File: src/rtl/ltssm_detect_polling_if.sv
// ltssm_detect_polling_if
//   Groups the LTSSM front-end sequencer's PHY/PIPE-side signals.
//   modport slave  : the sequencer (consumes PHY/PIPE status, drives requests)
//   modport master : the environment (PHY, PIPE_Control, TS1 generator/receiver)
//   Signals:
//     link_down      forces a return to Detect.Quiet
//     RxElecIdle     per-lane electrical idle (1 = idle)
//     Detect_status  one-cycle receiver-detected pulse
//     ts1_sent       one-cycle pulse per TS1 transmitted
//     ts_rx_valid    one-cycle pulse per TS1/TS2 received
//     ts_rx_ok       qualifies ts_rx_valid (1 = good set)
//     substate       LTSSM substate to PIPE_Control
//     ElecIdle_req   transmitter electrical-idle request
//     Detect_req     receiver-detect request pulse
//     send_ts1       TS1 generator enable
//     polling_done   pulse on entry to Polling.Configuration
interface ltssm_detect_polling_if #(
  parameter int number_of_lanes = 4
);
  logic                       link_down;
  logic [number_of_lanes-1:0] RxElecIdle;
  logic                       Detect_status;
  logic                       ts1_sent;
  logic                       ts_rx_valid;
  logic                       ts_rx_ok;
  logic [4:0]                 substate;
  logic                       ElecIdle_req;
  logic                       Detect_req;
  logic                       send_ts1;
  logic                       polling_done;

  modport slave (
    input  link_down, RxElecIdle, Detect_status, ts1_sent, ts_rx_valid, ts_rx_ok,
    output substate, ElecIdle_req, Detect_req, send_ts1, polling_done
  );

  modport master (
    output link_down, RxElecIdle, Detect_status, ts1_sent, ts_rx_valid, ts_rx_ok,
    input  substate, ElecIdle_req, Detect_req, send_ts1, polling_done
  );
endinterface

File: src/rtl/ltssm_detect_polling.sv
// ltssm_detect_polling
//   LTSSM front-end sequencer: Detect.Quiet -> Detect.Active -> Polling.Active
//   -> Polling.Configuration (hand-off). Drives substate/ElecIdle_req/Detect_req
//   towards PIPE_Control, gates the TS1 generator and counts TS1/TS2 reception.
//   All outputs are registered.
// Ports:
//   pclk     single clock
//   reset_n  asynchronous active-low reset
//   bus      ltssm_detect_polling_if.slave (see interface header for signals)
// Optional feature:
//   DETECT_RETRY_EN  when defined, the first Detect.Active timeout re-issues
//                    Detect_req and stays in Detect.Active; only the second
//                    timeout returns to Detect.Quiet.
module ltssm_detect_polling #(
  parameter int number_of_lanes = 4,
  parameter int QUIET_TIMEOUT   = 3000000,
  parameter int ACTIVE_TIMEOUT  = 3000000,
  parameter int POLL_TIMEOUT    = 6000000,
  parameter int TX_TS1_MIN      = 1024,
  parameter int RX_TS_MIN       = 8
) (
  input  logic                  pclk,
  input  logic                  reset_n,
  ltssm_detect_polling_if.slave bus
);

  typedef enum logic [4:0] {
    DETECT_QUIET   = 5'd0,
    DETECT_ACTIVE  = 5'd1,
    POLLING_ACTIVE = 5'd2,
    POLLING_CONFIG = 5'd3
  } state_e;

  localparam logic [22:0] QUIET_LAST  = 23'(QUIET_TIMEOUT - 1);
  localparam logic [22:0] ACTIVE_LAST = 23'(ACTIVE_TIMEOUT - 1);
  localparam logic [22:0] POLL_LAST   = 23'(POLL_TIMEOUT - 1);
  localparam logic [10:0] TX_MAX      = 11'(TX_TS1_MIN);
  localparam logic [3:0]  RX_MAX      = 4'(RX_TS_MIN);
  localparam logic [number_of_lanes-1:0] ALL_IDLE = '1;

  state_e      state_q;
  logic [22:0] timer_q;
  logic [22:0] timer_d;
  logic [10:0] tx_cnt_q;
  logic [3:0]  rx_cnt_q;
  logic        elec_idle_q;
  logic        detect_req_q;
  logic        send_ts1_q;
  logic        polling_done_q;
`ifdef DETECT_RETRY_EN
  logic        retry_q;
`endif

  // Saturating increment; any state change overrides this with zero.
  assign timer_d = (&timer_q) ? timer_q : timer_q + 23'd1;

  always_ff @(posedge pclk or negedge reset_n) begin
    if (!reset_n) begin
      state_q        <= DETECT_QUIET;
      timer_q        <= '0;
      tx_cnt_q       <= '0;
      rx_cnt_q       <= '0;
      elec_idle_q    <= 1'b1;
      detect_req_q   <= 1'b0;
      send_ts1_q     <= 1'b0;
      polling_done_q <= 1'b0;
`ifdef DETECT_RETRY_EN
      retry_q        <= 1'b0;
`endif
    end else begin
      // Pulse outputs default low; set only on the cycle that enters a state.
      detect_req_q   <= 1'b0;
      polling_done_q <= 1'b0;
      timer_q        <= timer_d;
      if (bus.link_down) begin
        // Also restarts the quiet timer when already in Detect.Quiet.
        state_q     <= DETECT_QUIET;
        timer_q     <= '0;
        elec_idle_q <= 1'b1;
        send_ts1_q  <= 1'b0;
      end else begin
        case (state_q)
          DETECT_QUIET: begin
            if (timer_q == QUIET_LAST || bus.RxElecIdle != ALL_IDLE) begin
              state_q      <= DETECT_ACTIVE;
              timer_q      <= '0;
              detect_req_q <= 1'b1;
`ifdef DETECT_RETRY_EN
              retry_q      <= 1'b0;
`endif
            end
          end
          DETECT_ACTIVE: begin
            // Detect wins over a coincident timeout.
            if (bus.Detect_status) begin
              state_q     <= POLLING_ACTIVE;
              timer_q     <= '0;
              elec_idle_q <= 1'b0;
              send_ts1_q  <= 1'b1;
              tx_cnt_q    <= '0;
              rx_cnt_q    <= '0;
            end else if (timer_q == ACTIVE_LAST) begin
`ifdef DETECT_RETRY_EN
              if (!retry_q) begin
                retry_q      <= 1'b1;
                timer_q      <= '0;
                detect_req_q <= 1'b1;
              end else begin
                state_q <= DETECT_QUIET;
                timer_q <= '0;
              end
`else
              state_q <= DETECT_QUIET;
              timer_q <= '0;
`endif
            end
          end
          POLLING_ACTIVE: begin
            if (bus.ts1_sent && tx_cnt_q != TX_MAX) tx_cnt_q <= tx_cnt_q + 11'd1;
            if (bus.ts_rx_valid) begin
              if (!bus.ts_rx_ok)          rx_cnt_q <= '0;
              else if (rx_cnt_q != RX_MAX) rx_cnt_q <= rx_cnt_q + 4'd1;
            end
            // Uses registered counts: completion beats a coincident timeout.
            if (tx_cnt_q == TX_MAX && rx_cnt_q == RX_MAX) begin
              state_q        <= POLLING_CONFIG;
              timer_q        <= '0;
              send_ts1_q     <= 1'b0;
              polling_done_q <= 1'b1;
            end else if (timer_q == POLL_LAST) begin
              state_q     <= DETECT_QUIET;
              timer_q     <= '0;
              elec_idle_q <= 1'b1;
              send_ts1_q  <= 1'b0;
            end
          end
          POLLING_CONFIG: begin
            // Holds until link_down.
          end
          default: begin
            state_q     <= DETECT_QUIET;
            timer_q     <= '0;
            elec_idle_q <= 1'b1;
            send_ts1_q  <= 1'b0;
          end
        endcase
      end
    end
  end

  assign bus.substate     = state_q;
  assign bus.ElecIdle_req = elec_idle_q;
  assign bus.Detect_req   = detect_req_q;
  assign bus.send_ts1     = send_ts1_q;
  assign bus.polling_done = polling_done_q;

endmodule

File: src/flat_wrapper.sv
// flat-port wrapper written by rule: the top's interface ports become plain ports
module ltssm_detect_polling_flat 
#(
  parameter int number_of_lanes = 4,
  parameter int QUIET_TIMEOUT   = 3000000,
  parameter int ACTIVE_TIMEOUT  = 3000000,
  parameter int POLL_TIMEOUT    = 6000000,
  parameter int TX_TS1_MIN      = 1024,
  parameter int RX_TS_MIN       = 8
)
  (pclk, reset_n, bus_link_down, bus_RxElecIdle, bus_Detect_status, bus_ts1_sent, bus_ts_rx_valid, bus_ts_rx_ok, bus_substate, bus_ElecIdle_req, bus_Detect_req, bus_send_ts1, bus_polling_done);
  ltssm_detect_polling_if #(.number_of_lanes(number_of_lanes)) bus_i ();
  input  logic pclk;
  input  logic reset_n;
  input wire logic [$bits(bus_i.link_down)-1:0] bus_link_down;
  input wire logic [$bits(bus_i.RxElecIdle)-1:0] bus_RxElecIdle;
  input wire logic [$bits(bus_i.Detect_status)-1:0] bus_Detect_status;
  input wire logic [$bits(bus_i.ts1_sent)-1:0] bus_ts1_sent;
  input wire logic [$bits(bus_i.ts_rx_valid)-1:0] bus_ts_rx_valid;
  input wire logic [$bits(bus_i.ts_rx_ok)-1:0] bus_ts_rx_ok;
  output wire logic [$bits(bus_i.substate)-1:0] bus_substate;
  output wire logic [$bits(bus_i.ElecIdle_req)-1:0] bus_ElecIdle_req;
  output wire logic [$bits(bus_i.Detect_req)-1:0] bus_Detect_req;
  output wire logic [$bits(bus_i.send_ts1)-1:0] bus_send_ts1;
  output wire logic [$bits(bus_i.polling_done)-1:0] bus_polling_done;
  assign bus_i.link_down = bus_link_down;
  assign bus_i.RxElecIdle = bus_RxElecIdle;
  assign bus_i.Detect_status = bus_Detect_status;
  assign bus_i.ts1_sent = bus_ts1_sent;
  assign bus_i.ts_rx_valid = bus_ts_rx_valid;
  assign bus_i.ts_rx_ok = bus_ts_rx_ok;
  assign bus_substate = bus_i.substate;
  assign bus_ElecIdle_req = bus_i.ElecIdle_req;
  assign bus_Detect_req = bus_i.Detect_req;
  assign bus_send_ts1 = bus_i.send_ts1;
  assign bus_polling_done = bus_i.polling_done;
  ltssm_detect_polling #(.number_of_lanes(number_of_lanes), .QUIET_TIMEOUT(QUIET_TIMEOUT), .ACTIVE_TIMEOUT(ACTIVE_TIMEOUT), .POLL_TIMEOUT(POLL_TIMEOUT), .TX_TS1_MIN(TX_TS1_MIN), .RX_TS_MIN(RX_TS_MIN)) u_core (.pclk(pclk), .reset_n(reset_n), .bus(bus_i));
endmodule
File: config.mk
export PLATFORM = asap7
export DESIGN_NAME = ltssm_detect_polling_flat
export DESIGN_NICKNAME = d
export VERILOG_FILES = /design/src/rtl/ltssm_detect_polling_if.sv /design/src/rtl/ltssm_detect_polling.sv /design/src/flat_wrapper.sv
export SDC_FILE = /design/constraint.sdc
export NUM_CORES = 1
export LEC_CHECK = 0
export ABC_AREA = 1
export BUFFER_PORTS_ARGS = -buffer_cell BUFx2_ASAP7_75t_R
export CAP_MARGIN = 5
export CORE_MARGIN = 1
export CORE_UTILIZATION = 55
export CORNER = TC
export DETAILED_ROUTE_END_ITERATION = 10
export PLACE_DENSITY = 0.86
export SYNTH_ARGS = -nofsm -noshare
export SYNTH_HDL_FRONTEND = slang
export SYNTH_SLANG_ARGS = --single-unit
File: constraint.sdc
# times in ps, capacitances in fF
create_clock -name pclk -period 430 [get_ports pclk]
set_input_delay 21.5 -clock pclk [delete_from_list [all_inputs] [get_ports pclk]]
set_output_delay 21.5 -clock pclk [all_outputs]
set_load 3 [all_outputs]
## Word-level counts from Yosys, hierarchy flattened

Cells that the tools add are included.

| operators by class | value |
|---|---|
| $add $sub $neg | 3 |
| eq/ne operators | 22 |
| multiplexer cells | 39 |
| bitwise gates (word level) | 1 |
| reductions and logical operators | 12 |

Operators with widths:

| cell | number |
|---|---|
| $mux 23 | 7 |
| $pmux 23 s4 | 1 |
| $mux 5 | 6 |
| $add 23x1->23 const B | 1 |
| $eq 23x22->1 const B | 1 |
| $eq 23x23->1 const B | 1 |
| $reduce_and 23->1 | 1 |
| $mux 11 | 2 |
| $pmux 11 s2 | 1 |
| $pmux 5 s4 | 1 |
| $mux 4 | 4 |
| $mux 1 | 14 |
| $reduce_and 4->1 | 3 |
| $add 11x1->11 const B | 1 |
| $eq 11x11->1 const B | 1 |
| $ne 11x11->1 const B | 1 |
| $eq 5x2->1 const B | 2 |
| $ne 3x2->1 const B | 3 |
| $ne 4x4->1 const B | 2 |
| $pmux 4 s2 | 1 |
| $ne 2x2->1 const B | 3 |
| $ne 3x3->1 const B | 2 |
| $pmux 1 s3 | 2 |
| $eq 5x1->1 const B | 1 |
| 13 further kinds | 15 |

| storage, ports and cells | value |
|---|---|
| register bits | 47 |
| output and inout bits | 9 |

## Logic depth before layout (Yosys ltp)

Gate-level depths: netlist of the first run.

| depth | value |
|---|---|
| depth in word-level cells | 6 |
| mapped depth | 10 |
| mapped depth without buffers | 10 |

## Worst setup path after synthesis of the first run

OpenSTA, ideal clock, no wires.

| path | value |
|---|---|
| kind | flip-flop to flip-flop |
| start | register u_core.timer_q[11] |
| end | register u_core.state_q[1], in the netlist u_core.bus.substate[1] |
| library setup time | 27.6 ps |
| data arrival time | 286.1 ps |
| data required time | 402.4 ps |
| slack | 116.3 ps |
| cell stages (with the launch flop) | 11 |
| buffers on the path | 1 |
| path through | DFFASRHQNx1 > INVx1 > NOR2x1 > NAND2x1 > NOR2x1 > NAND2x2 > OAI21x1 > OAI22x1 > NOR2x2 > BUFx12f > OAI21x1 |

| between the ends | value |
|---|---|
| cells in the longest elaborated chain, start to end | 4 |
| elaborated cells between the ends (all ways) | 7 |
| classes of those cells | 5 x eq/ne; 2 x reduce/logical |

RTL lines:

| item | line | text |
|---|---|---|
| start: declaration | ltssm_detect_polling.sv:42 | `logic [22:0] timer_q;` |
| start signal: assignment | ltssm_detect_polling.sv:74 | `timer_q <= timer_d;` |
| $eq 23x22->1 | ltssm_detect_polling.sv:84, ltssm_detect_polling.sv:102 |  |
| $logic_or 1x1->1 | ltssm_detect_polling.sv:84 | `if (timer_q == QUIET_LAST \|\| bus.RxElecIdle != ALL_IDLE) begin` |
| $ne 3x2->1 (no line) | -- |  |
| $reduce_and 4->1 (no line) * | -- |  |
| end signal: assignment | ltssm_detect_polling.sv:85 | `state_q <= DETECT_ACTIVE;` |
| end signal: assignment | ltssm_detect_polling.sv:96 | `state_q <= POLLING_ACTIVE;` |
| end signal: assignment | ltssm_detect_polling.sv:113 | `state_q <= DETECT_QUIET;` |
| end: declaration | ltssm_detect_polling.sv:41 | `state_e state_q;` |

Every way passes the cells marked *; elsewhere a longest branch is shown, timed or not.
A chain may end at the register's enable or synchronous reset.

## Worst setup path in the final report of the first run

| path | value |
|---|---|
| start | register u_core.timer_q[13] |
| end | register u_core.timer_q[4] |

| between the ends | value |
|---|---|
| cells in the longest elaborated chain, start to end | 6 |
| elaborated cells between the ends (all ways) | 12 |
| classes of those cells | 2 x eq/ne; 8 x mux; 2 x reduce/logical |

RTL lines:

| item | line | text |
|---|---|---|
| $reduce_and 23->1 | ltssm_detect_polling.sv:55 | `assign timer_d = (&timer_q) ? timer_q : timer_q + 23'd1;` |
| $mux 23 | ltssm_detect_polling.sv:55 |  |
| $mux 23 (on tied branches) | ltssm_detect_polling.sv:130, ltssm_detect_polling.sv:102 |  |
| $mux 23 (on tied branches) | ltssm_detect_polling.sv:125, ltssm_detect_polling.sv:95 |  |
| $pmux 23 s4 * | ltssm_detect_polling.sv:82 | `case (state_q)` |
| $mux 23 * | ltssm_detect_polling.sv:75 | `if (bus.link_down) begin` |

Marks and branches as above.

==> results of run 1 <==
## synthesized netlist by cell type (7+ instances only)
cell type	instances
AND4x1	8
AND3x1	19
XOR2x2	12
OA21x2	9
NOR2x1	57
NAND2x1	35
AOI21x1	11
AO21x1	12
AND2x2	9
BUFx2	10
INVx1	44
NAND2x2	7
DFFASRHQNx1	44
OAI21x1	26
NOR2x2	16
## layer usage
metal  routed length, um  track usage (%)  vias up
M6                     0                0        0
M3                   436             18.3      199
M2                   290             19.4     1798
M7                     0                0        -
M4                    83             1.92       19
M5                    15             1.52        0
M1                     -                -     1258
## through the flow
| step | power (W) | hold WS [ps] | instances | utilization, % |
|---|---|---|---|---|
| after floorplan | 0.000158 | -5.17 | 412 | - |
| after global placement | 0.000166 | 43.5 | 486 | 61.4 |
| after detailed placement | 0.000168 | 43.2 | 486 | 61.4 |
| after CTS | 0.000231 | 3.33 | 502 | 62.9 |
| after global routing | 0.000238 | 2.82 | 502 | 62.9 |
| final | 0.000230 | 4.44 | 502 | 62.9 |
## state kept, by name (all words and copies together), names as in the netlist
register                 count
u_core.bus.ElecIdle_req      1
u_core.bus.substate          2
u_core.bus.Detect_req        1
u_core.tx_cnt_q             11
u_core.bus.polling_done      1
u_core.bus.send_ts1          1
u_core.rx_cnt_q              4
u_core.timer_q              23
## worst max path at each step
stage	from	endpoint	slack [ps]
3_5_place_dp	u_core.bus.substate[0]	u_core.tx_cnt_q[10]	91
4_1_cts	u_core.timer_q[11]	u_core.timer_q[15]	87
2_1_floorplan	u_core.timer_q[11]	u_core.bus.substate[1]	116
6_report	u_core.timer_q[13]	u_core.timer_q[4]	87
3_3_place_gp	u_core.bus.substate[0]	u_core.tx_cnt_q[10]	96
5_1_grt	u_core.timer_q[10]	u_core.timer_q[13]	71
## critical path: stages, from the launching register on
cell         delay [ps]
DFFASRHQNx1          86
AND2x2               36
NAND2x1              14
NOR2x1               20
NAND2x2              16
OAI21x1              16
OAI22x1              35
NOR2x2               65
AOI21x1              28
## logic make-up (layout without fill, tap and decap cells)
family                 after synthesis  count (layout)
flip-flops                          44              44
buffers and inverters               61              83
AND/OR/NAND/NOR                    180             180
other                                2              47
AO/OA/AOI/OAI                       64              64
XOR/XNOR                            16              16
## power by group through the flow
stage	sequential (W)	clock (W)	combinational [W]
5_1_grt	0.0000943	0.0000667	0.0000772
4_1_cts	0.0000935	0.0000637	0.0000735
3_5_place_dp	0.0000965	0	0.0000713
3_3_place_gp	0.0000962	0	0.0000703
2_1_floorplan	0.0000908	0	0.0000671
6_report	0.0000936	0.0000630	0.0000736
## final cells by class
type	instances	area, um2
fillers	436	31.6
multi-input cells	260	28.1
flip-flops and latches	44	16.7
inverters	49	2.23
tie cells	47	2.06
well taps	68	1.98
repair buffers	26	1.92
clock buffers	7	0.612
clock inverters	1	0.0875
==> results by group, run 1 <==
CTS
  • Root buf cell: BUFx2
  • Worst-Skew Late Latency: 57 ps
  • Clock slew at reported path FFs: between 40 and 50 ps
  • Num CTS Buffers: 5
  • CTS Buffer Depth: 2
  • CTS Sinks: 44
  • Hold_buf cts: 8
  • Setup bufs post-CTS: 0
  • Post-CTS Resized: 0
  • Htree depth: 2
  • CTS tree: built

STA
  • Hold Vio Cnt, Final: 0
  • Final Critical Period: 343 ps
  • Max-slew headroom: 60.4%
  • # setup viols final: 0
  • Final slew viol count: 0
  • RSZ-0062 raised after global routing: no
  • Final worst slack: 87.5 ps
  • Fmax: 2920 MHz
  • Fin crit share: between 70% and 80%
  • Slew @ Worst Pin: 127 ps
  • Final setup TNS: 0 ps
  • Clock Skew: 6.34 ps

Worst setup path
  • Req. time, crit path: 467 ps
  • Crit Path Class: register to register
  • Crit path DAT: 380 ps
  • CP max FO: 19
  • Startpoint types: register
  • Path depth of the worst reg2reg path: 8
  • Critical Path End Type: register
  • Flop2flop setup slack: around 90 ps
  • R2r endpoint: u_core.timer_q[4]
  • RR Startpoint: u_core.timer_q[13]

Die
  • Die width: between 10 and 15 um
  • Core box area: 85.3 um2
  • Die Ht: 11.4 um
  • Die area: 129 um2
  • Initial Utilization: roughly 56%
  • I/O pins: 20
  • # rows: 34

Min path
  • Hold Path Depth: 4
  • Hold Crit Start: bus_Detect_status
  • Worst Hold End: u_core.bus.substate[1]
  • Hold crit path type: input port to register

Logic synthesis
  • Seq/Total Area, Yosys: 34.6%
  • Top cells by area, synth: DFFASRHQNx1 35%, NOR2x1 10%, NAND2x1 6.4%, OAI21x1 6.3%, NOR2x2 4.8%
  • FF+latch count, synth: 44
  • Simple-gate share of the synthesized area: 37.9%
  • Largest family of logic cells by synthesized area: simple AND/OR/NAND/NOR gates
  • Yosys top cell by area: DFFASRHQNx1
  • Mapped cell area: between 40 and 50 um2
  • Synthesized area per cell: 0.131 um2
  • Ys flop type: DFFASRHQNx1
  • Adder-Cell Fraction of Synth Area: 0%
  • Synth cell types: 36
  • Post-synthesis xor/xnor area fraction: 5.36%
  • Top-area cell type share of the netlist area: about a third
  • Post-synth ARST share: 100%
  • Post-synthesis compound-gate area fraction: 15.0%
  • Syn Inst Count: between 300 and 400
  • Synthesis warning total: 1

Placed design
  • GPL Wtd Cong: 0.534
  • Placed Instance Area: 52.4 um2
  • Hpwl dp: around 630 um
  • Worst slack, placed: 90.8 ps
  • Port-buffer cells: 16

Power
  • P_leak: 37.9 nW
  • Net Sw Power: 0.000101 W
  • Net Sw Frac: 43.7%
  • Maximum VDD drop: 0.00147 V
  • Combinational fraction of design power: 32.0%
  • Seq pwr share: 40.7%
  • Cell Int Power: 0.000130 W
  • Clock network power share: a little over a quarter
  • PwrDens: 4290 nW/um2

Layout
  • Commonest non-fill, non-tap cells in the layout: 57 x NOR2x1, 44 x INVx1, 44 x DFFASRHQNx1, 44 x TIEHIx1, 35 x NAND2x1
  • Share of layout cells above drive strength 1: 23.5%
  • Nets: 444
  • N_diodes: 0
  • Fin area: 53.6 um2
  • Most common cell after layout, fill and taps aside: NOR2x1
  • Area Growth Syn to Fin: 11.4%

Global routing
  • Pin count of the biggest net entering global routing: 25
  • Remaining Overflow, GRT: 0
  • First-pass GRT wire length: 1400 um
  • Vias in the first global route: 3130
  • Total track usage: 8.46%

Drt
  • Vias per inst: 6.52
  • DRT Wirelength: 826 um
  • Vias: 3274
  • Routed Antenna Nets: 0
  • Pre-antenna DRT Iters: 2
  • Wire per inst: around 1.6 um
  • DRT iter0 DRCs: 35
  • DRC violations left: 0

Run
  • MaxCap Viol Count: 0

Run status
  • Status: finished, final reports clean
Power figures use the tool's default switching activity.
==> inputs of run 2 (changes only) <==
Settings changed: ABC_AREA 1 to 0, PLACE_DENSITY 0.86 to 0.89.
Clock period 430 ps to 310 ps, I/O delays scaled along.
==> results by group, run 2 <==
Layout
  • Register bank with the most flops: u_core.timer_q
  • Commonest non-fill, non-tap cells in the layout: 46 x BUFx3, 44 x DFFASRHQNx1, 44 x TIEHIx1
  • Nets: approximately 400
  • Fin area: 49.9 um2
  • Area Growth Syn to Fin: 22.8%
  • Max reg flops: 23
  • Share of layout cells above drive strength 1: 35.2%
  • Most common cell after layout, fill and taps aside: BUFx3
  • Largest registers: u_core.timer_q (23), u_core.tx_cnt_q (11), u_core.rx_cnt_q (4)
  • N_diodes: 0

Run status
  • Status: finished, final reports clean

Worst setup path
  • Req. time, crit path: 352 ps
  • CP max FO: 6
  • Startpoint types: register
  • Critical Path End Type: register
  • Crit Path Class: register to register
  • Flop2flop setup slack: 3 ps
  • Crit path DAT: ~350 ps

CTS
  • Num CTS Buffers: 5
  • CTS tree: built
  • CTS Sinks: 44
  • Clock slew at reported path FFs: 39 ps
  • CTS Buffer Depth: 2
  • Worst-Skew Late Latency: 56 ps
  • Htree depth: 2
  • Root buf cell: BUFx2

STA
  • Final setup TNS: 0 ps
  • Final worst slack: 2.90 ps
  • Fin crit share: 99.1%
  • Hold Vio Cnt, Final: 0
  • Final Critical Period: 307 ps
  • Slew @ Worst Pin: 195 ps
  • Fmax: 3260 MHz
  • Final slew viol count: 0
  • Clock Skew: ~6.5 ps
  • Max-slew headroom: 39.0%
  • # setup viols final: 0

Logic synthesis
  • Seq/Total Area, Yosys: just over 40%
  • Ys flop type: DFFASRHQNx1
  • Yosys top cell by area: DFFASRHQNx1
  • Synthesized area per cell: 0.139 um2
  • Count leader, synth: DFFASRHQNx1
  • Top cells by area, synth: DFFASRHQNx1 41%, OR3x1 5.2%, OAI21x1 4.0%, AND3x1 3.9%, INVx1 3.6%
  • Commonest cells in the netlist: 44 x DFFASRHQNx1, 33 x INVx1, 24 x OR3x1, 18 x AND3x1, 16 x BUFx2
  • Synth cell types: 32
  • Syn Inst Count: between 200 and 300
  • Mapped cell area: 40.6 um2
  • Top-area cell type share of the netlist area: between 40% and 50%
  • Post-synth ARST share: 100%
  • Synthesis warning total: 1
  • FF+latch count, synth: 44

Placed design
  • Placed Instance Area: 48.3 um2
  • Port-buffer cells: 16
  • GPL Wtd Cong: 0.552
  • Worst slack, placed: 1.56 ps
  • Hpwl dp: 588 um

Die
  • Core box area: 71.4 um2
  • I/O pins: 20
  • Die area: approximately 110 um2
  • Die width: 10.6 um
  • Initial Utilization: 56.9%
  • Die Ht: 10.6 um
  • # rows: 31

Power
  • Net Sw Frac: 35.8%
  • Seq pwr share: 40.8%
  • Net Sw Power: 0.000103 W
  • Cell Int Power: 0.000185 W
  • P_leak: about 41 nW
  • Final Total Pwr: 0.000289 W
  • Clock network power share: ~31%
  • Maximum VDD drop: ~0.0017 V
  • PwrDens: 5780 nW/um2
  • Combinational fraction of design power: 28.8%

Run
  • MaxCap Viol Count: 0

Global routing
  • Vias in the first global route: 2870
  • Pin count of the biggest net entering global routing: 45
  • Remaining Overflow, GRT: 0
  • First-pass GRT wire length: 1270 um
  • Total track usage: under 10%

Drt
  • DRC violations left: 0
  • Routed Antenna Nets: 0
  • DRT Wirelength: 796 um
  • Vias: ~3200
  • Vias per inst: 6.95
  • Pre-antenna DRT Iters: 4
  • DRT iter0 DRCs: 77
  • Wire per inst: ~1.7 um

Min path
  • Hold crit path type: input port to register
[run 2: layout make-up]
class / count / area (um2)
Timing Repair Buffer: 68 / 5.77
Sequential cell: 44 / 16.7
Inverter: 33 / 1.46
Tie cell: 47 / 2.06
Tap cell: 62 / 1.81
Fill cell: 366 / 21.5
Clock buffer: 7 / 0.714
Multi-Input combinational cell: 196 / 21.4
[run 2: final timing paths]
kind	from	to	cells after the start
worst max-delay path	u_core.timer_q[2]	u_core.timer_q[20]	6
worst min-delay path	bus_RxElecIdle[1]	u_core.bus.Detect_req	3
worst max register to register	u_core.timer_q[2]	u_core.timer_q[20]	6
worst min register to register	u_core.bus.send_ts1	u_core.bus.send_ts1	2
max in group asynchronous	reset_n	u_core.bus.ElecIdle_req	2
min in group asynchronous	reset_n	u_core.tx_cnt_q[2]	2
[run 2: kinds of logic (layout without fill, tap and decap cells)]
| family | count (synthesis) | in the layout | synth area share (%) |
|---|---|---|---|
| other | 2 | 47 | 0.215 |
| buffers and inverters | 51 | 108 | 7.14 |
| AO/OA/AOI/OAI | 63 | 64 | 18.7 |
| AND/OR/NAND/NOR | 122 | 122 | 28.9 |
| flip-flops | 44 | 44 | 41.0 |
| XOR/XNOR | 10 | 10 | 3.95 |
[run 2: through the flow]
| stage | hold slack [ps] | utilization (%) | std cells |
|---|---|---|---|
| 2_1_floorplan | -11.2 | - | 337 |
| 3_3_place_gp | 44.3 | 67.6 | 443 |
| 3_5_place_dp | 44.6 | 67.6 | 443 |
| 4_1_cts | 0.717 | 69.2 | 455 |
| 5_1_grt | 1.25 | 69.9 | 457 |
| 6_report | 3.76 | 69.9 | 457 |
[run 2: routing by layer]
metal | global-route usage (%) | wire length (um)
M2 | 19.0 | 264
M3 | 19.0 | 428
M4 | 1.85 | 81
M5 | 2.49 | 21
M6 | 0 | 0
M7 | 0 | 0
[run 2: what timing repair did]
item,CTS,global route
setup buffers,1,1
pin swaps,1,3
gates cloned,0,1
endpoints found under the setup margin,3,16
gates resized for setup,1,3
hold endpoints to repair,50,0
hold buffers,4,0
[run 2: power by group through the flow]
stage	clock network [W]	registers [W]	logic, W
finish	0.0000880	0.000118	0.0000830
global route	0.0000931	0.000118	0.0000871
CTS	0.0000897	0.000118	0.0000813
detailed placement	0	0.000121	0.0000796
global placement	0	0.000121	0.0000788
floorplan	0	0.000122	0.0000580
[run 2: critical path, cell delays in order, from the launching register on]
cell and delay [ps]:
DFFASRHQNx1 72, OR3x1 42, BUFx3 29, OR3x1 41, OR4x1 55, XNOR2x2 35, AND2x2 19
==> inputs of run 3 (changes only) <==
--- a/constraint.sdc
+++ b/constraint.sdc
@@ -4,2 +4,2 @@
 set_output_delay 15.5 -clock pclk [all_outputs]
-set_load 3 [all_outputs]
+set_load 0.5 [all_outputs]
==> results by group, run 3 (same netlist as run 2, synthesis figures left out) <==
Run status
  • Status: finished with violations
  • Failing checks: setup timing

CTS
  • Worst-Skew Late Latency: between 50 and 60 ps
  • Root buf cell: BUFx2
  • Clock slew at reported path FFs: 40 ps
  • CTS tree: built
  • CTS Buffer Depth: 2
  • Htree depth: 2
  • CTS Sinks: 44
  • Num CTS Buffers: 5

Power
  • PwrDens: 5600 nW/um2
  • Combinational fraction of design power: 28.4%
  • Seq pwr share: approximately two fifths
  • P_leak: 44.3 nW
  • Maximum VDD drop: between 0.002 and 0.0025 V
  • Net Sw Frac: a little over a third
  • Final Total Pwr: 0.000288 W
  • Net Sw Power: 0.000105 W
  • Clock network power share: about 31%
  • Cell Int Power: 0.000183 W

STA
  • Fmax: around 3200 MHz
  • Max-slew headroom: 39.6%
  • Hold WS: 1.97 ps
  • Hold Vio Cnt, Final: 0
  • Final Critical Period: about 310 ps
  • # setup viols final: 9
  • RSZ-0062 raised after global routing: yes
  • Final worst slack: -4.77 ps
  • Final slew viol count: 0
  • Clock Skew: 6.11 ps
  • Fin crit share: 102%
  • Slew @ Worst Pin: 193 ps

Placed design
  • GPL Wtd Cong: about 0.6
  • Port-buffer cells: 16
  • Hpwl dp: 599 um

Worst setup path
  • Critical Path End Type: register
  • RR Startpoint: u_core.timer_q[11]
  • Crit path DAT: ~360 ps
  • Setup crit start: u_core.timer_q[11]
  • Crit Path Class: register to register
  • CP max FO: 4
  • Startpoint types: register
  • Req. time, crit path: 351 ps

Drt
  • DRT iter0 DRCs: 105
  • DRT Wirelength: 880 um
  • M2 WL: between 200 and 300 um
  • Vias: 3296
  • Routed Antenna Nets: 0
  • DRC violations left: 0
  • Vias per inst: roughly 7.0
  • Wire length on M3: 477 um
  • Wire length on M4: 103 um
  • Pre-antenna DRT Iters: 4
  • Wire per inst: 1.86 um

Die
  • I/O pins: 20
  • Core box area: 71.4 um2
  • Initial Utilization: 56.9%
  • Die width: between 10 and 15 um
  • # rows: 31
  • Die Ht: 10.6 um
  • Die area: 112 um2

Layout
  • Most common cell after layout, fill and taps aside: BUFx3
  • Share of layout cells above drive strength 1: 37.5%
  • Nets: 421
  • N_diodes: 0
  • Area Growth Syn to Fin: 26.4%
  • Register bank with the most flops: u_core.timer_q
  • Largest registers: u_core.timer_q (23), u_core.tx_cnt_q (11), u_core.rx_cnt_q (4)
  • Max reg flops: 23
  • Commonest non-fill, non-tap cells in the layout: 60 x BUFx3, 44 x DFFASRHQNx1, 44 x TIEHIx1

Global routing
  • Total track usage: 9.03%
  • Pin count of the biggest net entering global routing: 45
  • Vias in the first global route: 2933
  • Remaining Overflow, GRT: 0
  • First-pass GRT wire length: 1320 um

Min path
  • Hold Crit Start: bus_link_down
  • Hold crit path type: input port to register

Run
  • MaxCap Viol Count: 0
[run 3: changes by cell type in the layout (fill, tap and decap cells not counted), sizes merged]
cell / previous run / this run
INV: 33 / 34
BUF: 75 / 90
[run 3: worst max-delay path, stage by stage (launching register included)]
cell and delay [ps]:
DFFASRHQNx1 71, BUFx3 27, OR5x1 53, OR3x1 39, OR4x1 53, XNOR2x2 34, AND2x2 20
[run 3: power groups by stage]
stage | Combinational (W) | Clock, W | Sequential (W)
after floorplan | 0.0000551 | 0 | 0.000122
after global placement | 0.0000757 | 0 | 0.000121
final | 0.0000818 | 0.0000887 | 0.000117
after detailed placement | 0.0000767 | 0 | 0.000121
after global routing | 0.0000855 | 0.0000937 | 0.000118
after CTS | 0.0000790 | 0.0000888 | 0.000117
[run 3: through the flow]
stage          setup TNS [ps]  setup slack, ps  area (um2)  instances  util [%]
6_report                -19.4            -4.77        51.4        473      71.9
5_1_grt                 -35.1            -10.1        51.4        473      71.9
4_1_cts                -0.636           -0.636        49.7        460      69.5
3_5_place_dp            -26.9            -9.19        48.1        442      67.4
3_3_place_gp            -1.95            -1.95        48.1        442      67.4
2_1_floorplan           -89.5            -12.3        42.6        337         -
[run 3: metal layers]
metal | GRT usage [%] | vias to the layer above | part of all wire [%]
M1 | - | 1220 | -
M2 | 19.4 | 1747 | 31
M3 | 20.0 | 295 | 54
M4 | 1.81 | 34 | 12
M5 | 2.57 | 0 | 3.1
M6 | 0 | 0 | 0
M7 | 0 | - | 0
[run 3: worst paths after layout]
check / slack, ps / depth (start not counted) / end
hold / removal: 2 / 3 / u_core.bus.ElecIdle_req
min in group asynchronous: 6 / 2 / u_core.tx_cnt_q[2]
setup / recovery: -5 / 6 / u_core.timer_q[20]
setup reg to reg: -5 / 6 / u_core.timer_q[20]
hold reg to reg: 74 / 2 / u_core.bus.send_ts1
max in group asynchronous: 225 / 2 / u_core.bus.ElecIdle_req
[run 3: area by class of cell]
cell class | count | area [um2]
repair buffers | 83 | 7.14
inverters | 33 | 1.46
tie cells | 47 | 2.06
well taps | 62 | 1.81
clock inverters | 1 | 0.0729
fillers | 336 | 20.0
multi-input cells | 196 | 21.5
clock buffers | 7 | 0.642
flip-flops and latches | 44 | 16.7
[run 3: repair_timing]
action / 4_1_cts / 5_1_grt
endpoints found under the setup margin: 15 / 11
gates resized for setup: 1 / 7
cloned: 0 / 1
hold buffers: 4 / 0
endpoints found under the hold margin: 50 / 0
pin swaps: 5 / 9
setup buffers: 6 / 12
